**src/rtl/conv_pkg.sv**
```systemverilog
// Shared defaults and helpers for the convolution / pooling stream blocks.
package conv_pkg;

  localparam int DEF_WIDTH = 8;
  localparam int DEF_LENY  = 5;
  localparam int DEF_POOL  = 2;

  typedef logic signed [DEF_WIDTH-1:0] sample_t;

  // Counter width for a 0..n-1 range; a single-value range still gets one bit.
  function automatic int cnt_w(input int n);
    return (n > 1) ? $clog2(n) : 1;
  endfunction

  localparam int DEF_WIN_W = cnt_w(DEF_POOL);
  localparam int DEF_FRM_W = cnt_w(DEF_LENY);

endpackage

```
**src/rtl/maxpool_win_ctl.sv**
```systemverilog
// Window/frame position tracking and window-close decode for maxpool_1d_stream.
// MAXPOOL_PARTIAL_WIN_EN: when defined, the trailing short window of a frame emits a result.
module maxpool_win_ctl
  import conv_pkg::*;
#(
  parameter int LENY = DEF_LENY,
  parameter int POOL = DEF_POOL
) (
  input  logic clk,
  input  logic reset,
  input  logic accept,
  output logic win_first,
  output logic emit
);

  localparam int WIN_W = cnt_w(POOL);
  localparam int FRM_W = cnt_w(LENY);

  logic [WIN_W-1:0] win_cnt;
  logic [FRM_W-1:0] frm_cnt;
  logic             win_full;
  logic             frm_last;
  logic             win_close;

  assign win_full  = (win_cnt == WIN_W'(POOL - 1));
  assign frm_last  = (frm_cnt == FRM_W'(LENY - 1));
  assign win_first = (win_cnt == '0);
  assign win_close = win_full || frm_last;

`ifdef MAXPOOL_PARTIAL_WIN_EN
  assign emit = win_close;
`else
  // A short trailing window is consumed silently.
  assign emit = win_full;
`endif

  always_ff @(posedge clk) begin
    if (reset) begin
      win_cnt <= '0;
      frm_cnt <= '0;
    end else if (accept) begin
      win_cnt <= win_close ? '0 : win_cnt + 1'b1;
      frm_cnt <= frm_last  ? '0 : frm_cnt + 1'b1;
    end
  end

endmodule

```
**src/rtl/maxpool_1d_stream.sv**
```systemverilog
// Streaming 1-D signed max-pool (window POOL, stride POOL) over LENY-sample frames.
// MAXPOOL_PARTIAL_WIN_EN: when defined, the trailing partial window of each frame is emitted.
module maxpool_1d_stream
  import conv_pkg::*;
#(
  parameter int WIDTH = DEF_WIDTH,
  parameter int LENY  = DEF_LENY,
  parameter int POOL  = DEF_POOL
) (
  input  logic                    clk,
  input  logic                    reset,
  input  logic signed [WIDTH-1:0] s_data_in,
  input  logic                    s_valid,
  output logic                    s_ready,
  output logic signed [WIDTH-1:0] m_data_out,
  output logic                    m_valid,
  input  logic                    m_ready
);

  typedef logic signed [WIDTH-1:0] data_t;

  function automatic data_t smax(input data_t a, input data_t b);
    return (a > b) ? a : b;
  endfunction

  logic  accept;
  logic  win_first;
  logic  emit;
  data_t acc;
  data_t win_max;

  assign s_ready = !m_valid || m_ready;
  assign accept  = s_valid && s_ready;

  maxpool_win_ctl #(
    .LENY (LENY),
    .POOL (POOL)
  ) u_win_ctl (
    .clk       (clk),
    .reset     (reset),
    .accept    (accept),
    .win_first (win_first),
    .emit      (emit)
  );

  // The first sample of a window must not be compared against a stale acc.
  assign win_max = win_first ? s_data_in : smax(acc, s_data_in);

  // ---- stage boundary: running max and output register ----
  always_ff @(posedge clk) begin
    if (reset) begin
      acc        <= '0;
      m_data_out <= '0;
      m_valid    <= 1'b0;
    end else begin
      if (accept) begin
        acc <= win_max;
      end
      if (accept && emit) begin
        m_data_out <= win_max;
        m_valid    <= 1'b1;
      end else if (m_ready) begin
        m_valid <= 1'b0;
      end
    end
  end

endmodule

```
**config.mk**
```make
export PLATFORM = asap7
export DESIGN_NAME = maxpool_1d_stream
export DESIGN_NICKNAME = d
export VERILOG_FILES = /design/src/rtl/conv_pkg.sv /design/src/rtl/maxpool_win_ctl.sv /design/src/rtl/maxpool_1d_stream.sv
export SDC_FILE = /design/constraint.sdc
export NUM_CORES = 1
export LEC_CHECK = 0
export ABC_AREA = 0
export BUFFER_PORTS_ARGS = -buffer_cell BUFx3_ASAP7_75t_R
export CAP_MARGIN = 20
export CORE_ASPECT_RATIO = 0.5
export CORE_MARGIN = 1
export CORE_UTILIZATION = 30
export CORNER = BC
export CTS_BUF_LIST = BUFx4_ASAP7_75t_R BUFx8_ASAP7_75t_R
export CTS_CLUSTER_SIZE = 40
export DETAILED_ROUTE_END_ITERATION = 16
export PLACE_DENSITY = 0.46
export SYNTH_ARGS = -nofsm -noshare
export SYNTH_HDL_FRONTEND = slang
export SYNTH_SLANG_ARGS = --single-unit
```
**constraint.sdc**
```tcl
# times in ps, capacitances in fF
create_clock -name clk -period 330 [get_ports clk]
set_input_delay 66 -clock clk [delete_from_list [all_inputs] [get_ports clk]]
set_output_delay 66 -clock clk [all_outputs]
set_load 3 [all_outputs]
```
==> reports/metrics.cfg, run 1 <==
[routing]
routed-via-count=1247
firstDrtPassIters=2
via_per_inst=6.395
drt_iter0_drc=16
wl_per_cell_um=1.733
drc_errors=0
ant_nets=0
wl_um=338

[place]
place_congestion=0.5197
port_buffers=21
dp_hpwl_um=255.8

[setup_path]
slowest_stage=DFFHQNx1
worstPathRequired_ps=363
reg2reg_slack_ps=87
cp-end-kind=flip-flop
crit_arrival_ps=276
rr_worst_depth=6
worst_path_most_repeated_cell=AO221x2
path_buf_inv=1
crit_end=m_data_out[3]
crit_family=compound AO/OA/AOI/OAI gates
reg2reg_to=m_data_out[3]
crit_type=reg -> reg
startpoint=acc[3]
startpoint_type=flip-flop
max_stage_delay_ps=52
path_cells=OR2x2 > OA211x2 > OR5x1 > AO221x2 > INVx1 > AO221x2
worstReg2RegStart=acc[3]
cp.depth=6
crit_path_max_fanout=22

[clock_network]
cts.repair.resized=0
cts_max_level=1
clockBufferDepth=2
clock-sinks=21
post-cts-setup-buffers=0
clk_pin_slew_worst_paths_ps=17
cts_buffers=3
insertion_delay_ps=40
cts_hold_buf=0
cts_tree=done
cts_root_buf=BUFx4

[logic_synthesis]
avgSynthCellArea_sq_um=0.1278
ys_seq_area_frac=0.3471
ys_async_sr_fraction=0
ys_warn_count=1
syn_area_sq_um=17.64
yosysMostFrequentCell=DFFHQNx1
netlist_instances=138
synthTopCellsByCount=21 x DFFHQNx1, 18 x AND3x1, 16 x INVx1, 10 x OA21x2
yosys.area.top_type=DFFHQNx1
synth_ff_type=DFFHQNx1
synth_top_area_frac=0.3471
ys_seq_elements=21
synth_nets=150
ys_top_cells_by_area=DFFHQNx1 35%, AND3x1 8.9%, AO221x2 6.4%
yosysUniqueCellTypes=28

[job]
drv_cap=0

[final_layout]
regArea_sq_um=6.124
layout-drive-gt1-share=0.4204
nFillCells=266
synthToLayoutAreaGrowth_pct=15.37
antenna_cells=0
layout.nets=170
multiInputGateArea_sq_um=10.22

[hold_path]
holdCritStartpoint=reset
hold_path.class=in -> reg

[floorplanning]
core_sq_um=55.40
io_pins=22
die_w_um=12.84
row_count=19
initial_utilization=0.3184
die_area_sq_um=95.33
die_y_um=7.422

[timing]
setup_tns_ps=0
finalCriticalPeriod_ps=243.4
rsz0062_at_grt=false
max_slew_margin=0.7747
drv_slew=0
worst_pin_slew_ps=72.10
holdWs_ps=32.33
skew_ps=2.266
timing_hold_violations_final=0
setup_viol=0
max_freq_ghz=4.108
finalCritPeriodShare=0.7376

[global_route]
grt-ovfl-total=0
grt_pass1_wl_um=546
m4_usage=0.01871
grt.m3_usage=0.06918
globalRoutem2Util=0.1164
grt_pass1_vias=1152
gr-max-usage-layer=M2
grt_max_degree=23
grt_use_total=0.04473

[power]
irDropWorstVdd_mv=3.563
power.density_mw_per_mm2=10540
power_leakage_nw=12.89

[run_status]
outcome=complete, no violations

## cells by family after synthesis
group,after synthesis,synth area share
and+or+nand+nor,51,0.2653
AOI/OAI and AO/OA,38,0.2612
DFF,21,0.3471
adders and majority gates,1,0.007438
buffers and inverters,22,0.07355
xor gates and xnor gates,5,0.04545
## layout by cell type (no fill, tap or decap)
cell / n
DFFHQNx1: 21
AO221x2: 7
MAJx2: 1
XOR2x2: 3
AO221x1: 1
XNOR2x2: 2
OR5x1: 1
INVx2: 1
OR3x1: 3
BUFx3: 21
AND3x1: 18
NAND2x1: 5
AOI21x1: 8
AND2x4: 1
OAI21x1: 1
NOR3x1: 1
AO31x2: 1
AO21x1: 5
AO22x1: 1
OR2x2: 6
AND5x1: 2
OA21x2: 10
BUFx4: 3
AND2x2: 6
NOR2x1: 8
INVx1: 16
OA211x2: 4
## state kept, by name (all words and copies together), names as in the netlist
register	count
m_valid	1
m_data_out	8
u_win_ctl.emit	1
acc	8
u_win_ctl.frm_cnt	3
## power by group
part           leakage (nW)  total [W]  internal, W  switching, W
combinational          9.21  0.0000515    0.0000272     0.0000243
sequential             3.42   0.000109     0.000103    0.00000620
clock                 0.261  0.0000539    0.0000229     0.0000310
## per-layer routing
layer  vias up  routed length (um)
M1         521                   -
M2         668                 170
M3          48                 131
M4          10                  23
M5           0                  14
M6           0                   0
M7           -                   0
## metrics by stage
| step | power [W] | std cells | setup WS (ps) | instance area [sq um] | utilization |
|---|---|---|---|---|---|
| CTS | 0.0002168 | 195 | 88.21 | 20.35 | 0.3674 |
| floorplan | 0.0001538 | 138 | 103.8 | 17.64 | - |
| global route | 0.0002212 | 195 | 80.23 | 20.35 | 0.3674 |
| finish | 0.0002146 | 195 | 86.59 | 20.35 | 0.3674 |
| detailed placement | 0.0001644 | 191 | 56.76 | 19.99 | 0.3608 |
| global placement | 0.0001645 | 191 | 58.39 | 19.99 | 0.3608 |
## how the worst min path moves through the flow
stage / end / cells past startpoint
final: m_valid / 2
after global routing: m_valid / 2
after CTS: m_valid / 2
after detailed placement: m_data_out[7] / 2
after global placement: m_data_out[7] / 2
after floorplan: u_win_ctl.frm_cnt[2] / 2
## cell type report
cell class	count	area share
clock inverters	1	0.002865
multi-input cells	95	0.5021
clock buffers	3	0.01504
flip-flops and latches	21	0.3009
well taps	38	0.05444
repair buffers	21	0.09026
inverters	16	0.03438
## worst reg2reg max path, stage by stage (launching register included)
cell	delay, ps
DFFHQNx1	52
OR2x2	24
OA211x2	26
OR5x1	26
AO221x2	48
INVx1	36
AO221x2	26
Note: power is estimated with default switching activity, not from simulation.
==> inputs of run 2 (changes only) <==
--- a/config.mk
+++ b/config.mk
@@ -5,7 +5,7 @@
 export SDC_FILE = /design/constraint.sdc
 export NUM_CORES = 1
 export LEC_CHECK = 0
-export ABC_AREA = 0
+export ABC_AREA = 1
 export BUFFER_PORTS_ARGS = -buffer_cell BUFx3_ASAP7_75t_R
 export CAP_MARGIN = 20
 export CORE_ASPECT_RATIO = 0.5
@@ -15,7 +15,7 @@
 export CTS_BUF_LIST = BUFx4_ASAP7_75t_R BUFx8_ASAP7_75t_R
 export CTS_CLUSTER_SIZE = 40
 export DETAILED_ROUTE_END_ITERATION = 16
-export PLACE_DENSITY = 0.46
+export PLACE_DENSITY = 0.45
 export SYNTH_ARGS = -nofsm -noshare
 export SYNTH_HDL_FRONTEND = slang
 export SYNTH_SLANG_ARGS = --single-unit
==> constraint.sdc (replaced) <==
# times in ps, capacitances in fF
create_clock -name clk -period 245 [get_ports clk]
set_input_delay 49 -clock clk [delete_from_list [all_inputs] [get_ports clk]]
set_output_delay 49 -clock clk [all_outputs]
set_load 3 [all_outputs]
==> run 2 against run 1 <==
  * Critical endpoint is now m_data_out[0]
  * Core utilization rose by 0.66 points
  * Critical path type unchanged
  * Routed wire length rose by 3.6%
  * Hold slack got worse by 0.84 ps
  * Global-route usage barely moved
  * Highest routed layer unchanged
  * Cell area rose by 13%
==> reports/metrics.cfg, run 2 <==
[run_status]
outcome=complete, no violations

[timing]
setup_tns_ps=0
rsz0062_at_grt=false
skew_ps=1.448
setup_viol=0
finalCritPeriodShare=0.8319
finalCriticalPeriod_ps=203.8
drv_slew=0
holdWs_ps=31.49
max_freq_ghz=4.906
max_slew_margin=0.7838
worst_pin_slew_ps=69.19
timing_hold_violations_final=0

[routing]
routed-via-count=1319
drt_iter0_drc=13
wl_m4_um=19
wl_um=350
drc_errors=0
firstDrtPassIters=3
wl_m3_um=133
wl_per_cell_um=1.563
ant_nets=0
via_per_inst=5.888
top_layer=M5
wl_m2_um=185

[global_route]
grt_pass1_wl_um=581
grt_max_degree=18
grt_use_total=0.04440
grt_pass1_vias=1239
grt-ovfl-total=0

[setup_path]
crit_path_max_fanout=7
worstReg2RegStart=acc[4]
worstPathRequired_ps=276
reg2reg_to=m_data_out[0]
slowest_stage=DFFHQNx1
crit_arrival_ps=234
reg2reg_slack_ps=41
startpoint_type=flip-flop
worst_path_most_repeated_cell=NAND2x1
rr_worst_depth=8
crit_type=reg -> reg
cp-end-kind=flip-flop
path_cells=XOR2x2 > NAND2x1 > NOR2x1 > NAND2x1 > AOI21x1 > NAND3x1 > NAND2x1 > AOI21x1
max_stage_delay_ps=55

[logic_synthesis]
synth_ff_type=DFFHQNx1
synth_nets=172
yosysUniqueCellTypes=19
syn_area_sq_um=19.70
synthTopCellsByCount=22 x INVx1, 21 x DFFHQNx1, 19 x AOI21x1, 18 x AO21x1, 16 x NAND2x1
ys_async_sr_fraction=0
ys_seq_area_frac=0.3109
ys_top_cells_by_area=DFFHQNx1 31%, AOI21x1 11%, AO21x1 8.0%
ys_warn_count=1
netlist_instances=160
ys_seq_elements=21
yosysMostFrequentCell=INVx1
synth_top_area_frac=0.3109
yosys.area.top_type=DFFHQNx1
avgSynthCellArea_sq_um=0.1231

[final_layout]
layout.nets=197
reg_top3=acc x8, m_data_out x8, u_win_ctl.frm_cnt x3
antenna_cells=0
synthToLayoutAreaGrowth_pct=16.80
final_common_cell=BUFx3
most-common-layout-cells=24 x BUFx3, 22 x INVx1, 21 x DFFHQNx1, 19 x AOI21x1, 18 x AO21x1
layout-drive-gt1-share=0.2772

[hold_path]
holdPathEnd=m_valid
hold_path.class=in -> reg
holdCritStartpoint=m_ready
hold_depth=3

[clock_network]
post-cts-setup-buffers=0
clockBufferDepth=2
cts_max_level=1
clk_pin_slew_worst_paths_ps=17
cts.repair.resized=0
insertion_delay_ps=38
cts_root_buf=BUFx4
cts_buffers=3
cts_tree=done
clock-sinks=21
cts_hold_buf=0

[place]
port_buffers=21
place_congestion=0.5021
dp_hpwl_um=284.3

[power]
power_leakage_nw=13.50
irDropWorstVdd_mv=3.343
power.density_mw_per_mm2=15240

[floorplanning]
core_sq_um=61.53
die_w_um=13.46
row_count=20
die_y_um=7.730
io_pins=22
die_area_sq_um=104.0
initial_utilization=0.3201

[job]
drv_cap=0

[run 2: final cells by class]
class	count	area (sq um)
clock buffer	4	0.4082
fill	316	38.52
inverter	25	1.137
multi-input combinational	110	12.07
sequential	21	6.124
tap	40	1.166
timing repair buffer	24	2.100
[run 2: worst max-delay path by stage]
stage | slack, ps | cells past startpoint | startpoint | to
finish | 41 | 8 | acc[4] | m_data_out[0]
global route | 33 | 8 | acc[6] | m_data_out[2]
CTS | 41 | 8 | acc[4] | m_data_out[0]
detailed placement | 35 | 9 | s_data_in[5] | m_data_out[0]
global placement | 36 | 9 | s_data_in[5] | m_data_out[0]
floorplan | 52 | 9 | acc[6] | acc[4]
[run 2: power breakdown]
group / total (W) / internal (W) / switching [W]
Sequential: 0.000156 / 0.000142 / 0.0000133
Clock: 0.0000780 / 0.0000391 / 0.0000389
Combinational: 0.000117 / 0.0000493 / 0.0000676
[run 2: stage by stage]
stage	util	std cells	instance area, sq um	power (W)	worst slack (ps)
6_report	0.3739	224	23.01	0.0003506	41.19
5_1_grt	0.3739	224	23.01	0.0003636	33.27
4_1_cts	0.3739	224	23.01	0.0003551	40.61
3_5_place_dp	0.3673	220	22.60	0.0002782	35.17
3_3_place_gp	0.3673	220	22.60	0.0002785	36.11
2_1_floorplan	-	160	19.70	0.0002554	51.80
[run 2: kinds of logic (layout without fill, tap and decap cells)]
| family | after synthesis | count (layout) | share of synthesized area |
|---|---|---|---|
| simple gates | 48 | 48 | 0.2539 |
| xor+xnor | 8 | 8 | 0.06514 |
| compound gates | 54 | 54 | 0.2939 |
| buf+inv | 29 | 53 | 0.07624 |
| flops | 21 | 21 | 0.3109 |
[run 2: routing by layer]
metal	up-vias	global-route usage
M1	565	-
M2	695	0.1183
M3	44	0.07241
M4	15	0.01696
M5	0	0.009721
M6	0	0
M7	-	0
[run 2: critical path: cells and delay by family, from the launching register on]
family                    cells  cell delay (ps)
AOI/OAI and AO/OA             2               38
xor gates and xnor gates      1               33
DFF                           1               55
and+or+nand+nor               5               66
==> inputs of run 3 (changes only) <==
--- a/config.mk
+++ b/config.mk
@@ -5,7 +5,7 @@
 export SDC_FILE = /design/constraint.sdc
 export NUM_CORES = 1
 export LEC_CHECK = 0
-export ABC_AREA = 1
+export ABC_AREA = 0
 export BUFFER_PORTS_ARGS = -buffer_cell BUFx3_ASAP7_75t_R
 export CAP_MARGIN = 20
 export CORE_ASPECT_RATIO = 0.5
@@ -15,7 +15,7 @@
 export CTS_BUF_LIST = BUFx4_ASAP7_75t_R BUFx8_ASAP7_75t_R
 export CTS_CLUSTER_SIZE = 40
 export DETAILED_ROUTE_END_ITERATION = 16
-export PLACE_DENSITY = 0.45
+export PLACE_DENSITY = 0.46
 export SYNTH_ARGS = -nofsm -noshare
 export SYNTH_HDL_FRONTEND = slang
 export SYNTH_SLANG_ARGS = --single-unit
==> constraint.sdc (replaced) <==
# times in ps, capacitances in fF
create_clock -name clk -period 212 [get_ports clk]
set_input_delay 42.4 -clock clk [delete_from_list [all_inputs] [get_ports clk]]
set_output_delay 42.4 -clock clk [all_outputs]
set_load 3 [all_outputs]
==> run 3 against run 2 <==
  * Via count rose by 2.4%
  * Sequential share of layout area rose by 0.31 points
  * Sequential cell count did not move
  * Die area fell by 8.4%
  * Routed wire length rose by 3.4%
  * First-iteration DRC count rose by 140%
  * Clock skew rose by 0.85 ps
  * Critical path type unchanged
==> reports/metrics.cfg, run 3 (same netlist as run 1, synthesis figures left out) <==
[routing]
via_per_inst=6.113
ant_nets=0
drc_errors=0
firstDrtPassIters=4
routed-via-count=1351
wl_per_cell_um=1.638
wl_um=362
drt_iter0_drc=31

[final_layout]
reg_top3=acc x8, m_data_out x8, u_win_ctl.frm_cnt x3
layout.nets=196
antenna_cells=0
synthToLayoutAreaGrowth_pct=28.92
nFillCells=306
fin_cells=221
most-common-layout-cells=44 x BUFx3, 21 x DFFHQNx1, 18 x AND3x1, 16 x INVx1, 10 x OA21x2
final_common_cell=BUFx3
layout-drive-gt1-share=0.5027

[run_status]
outcome=complete, no violations

[clock_network]
clk_pin_slew_worst_paths_ps=18
cts_max_level=1
insertion_delay_ps=40
clock-sinks=21
cts_root_buf=BUFx4
cts_buffers=3
cts_tree=done
clockBufferDepth=2

[timing]
finalCritPeriodShare=0.9814
skew_ps=2.295
setup_tns_ps=0
drv_slew=0
rsz0062_at_grt=false
worst_pin_slew_ps=60.41
timing_hold_violations_final=0
setup_viol=0
max_slew_margin=0.8112
finalCriticalPeriod_ps=208.1
max_freq_ghz=4.806

[global_route]
globalRoutem2Util=0.1232
grt_pass1_wl_um=581
gr-max-usage-layer=M2
grt.m3_usage=0.07529
m4_usage=0.01996
grt-ovfl-total=0
grt_max_degree=19
grt_pass1_vias=1249
grt_use_total=0.04759

[setup_path]
reg2reg_slack_ps=4
worstPathRequired_ps=246
crit_type=reg -> reg
crit_path_max_fanout=7
startpoint=acc[1]
rr_worst_depth=7
crit_arrival_ps=242
crit_end=m_data_out[1]
startpoint_type=flip-flop
cp-end-kind=flip-flop
reg2reg_to=m_data_out[1]
worstReg2RegStart=acc[1]

[floorplanning]
die_w_um=12.84
row_count=19
core_sq_um=55.40
die_area_sq_um=95.33
io_pins=22
die_y_um=7.422
initial_utilization=0.3184

[power]
power.density_mw_per_mm2=15640
power_leakage_nw=15.57
irDropWorstVdd_mv=5.667

[place]
dp_hpwl_um=275.2
dp.cells=215
place_congestion=0.5266
port_buffers=21

[hold_path]
hold_path.class=in -> reg

[job]
drv_cap=0

[run 3: what timing repair did]
| item | CTS | global route |
|---|---|---|
| endpoints found under the hold margin | 0 | 0 |
| gates resized for setup | 0 | 2 |
| setup buffers | 0 | 2 |
| endpoints found under the setup margin | 0 | 11 |
| hold buffers | 0 | 0 |
[run 3: power breakdown]
group / total [W] / leakage (nW) / switching [W] / internal, W
clock: 0.0000867 / 0.261 / 0.0000510 / 0.0000358
combinational: 0.000102 / 11.9 / 0.0000445 / 0.0000574
sequential: 0.000167 / 3.42 / 0.00000693 / 0.000160
[run 3: layout make-up]
type                    count  area [sq um]  share of cell area
well taps                  38         1.108             0.04872
repair buffers             47         4.228              0.1859
inverters                  16        0.6998             0.03077
clock buffers               3        0.3062             0.01346
flip-flops and latches     21         6.124              0.2692
multi-input cells          95         10.22              0.4494
clock inverters             1       0.05832            0.002564
[run 3: per-layer routing]
| layer | vias to the layer above | part of all wire | routed length, um |
|---|---|---|---|
| M2 | 707 | 0.51 | 183 |
| M4 | 10 | 0.072 | 26 |
| M5 | 0 | 0.039 | 14 |
| M6 | 0 | 0 | 0 |
| M3 | 61 | 0.38 | 138 |
| M1 | 573 | - | - |
| M7 | - | 0 | 0 |
[run 3: critical path, stage by stage (launching register included)]
cell and delay (ps):
DFFHQNx1 50, XOR2x2 30, AND5x1 27, AO31x2 17, AO221x2 22, BUFx6f 17
AND3x1 20, AO221x2 17
[run 3: stage by stage]
stage	instance area (sq um)	hold WS (ps)	setup WS (ps)	utilization	power, W
final	22.74	8.596	3.940	0.4105	0.0003557
after global placement	22.15	45.29	-9.188	0.3997	0.0002733
after floorplan	17.67	37.13	1.687	-	0.0002398
after global routing	22.74	7.235	0.2661	0.4105	0.0003670
after CTS	22.51	7.943	1.036	0.4063	0.0003574
after detailed placement	22.15	45.34	-10.08	0.3997	0.0002729
[run 3: worst min-delay path by stage]
stage             startpoint             to  cells after the start
2_1_floorplan          reset        m_valid                      1
3_3_place_gp   m_data_out[7]  m_data_out[7]                      2
3_5_place_dp   m_data_out[7]  m_data_out[7]                      2
4_1_cts                reset        m_valid                      2
5_1_grt                reset        m_valid                      2
6_report               reset        m_valid                      2
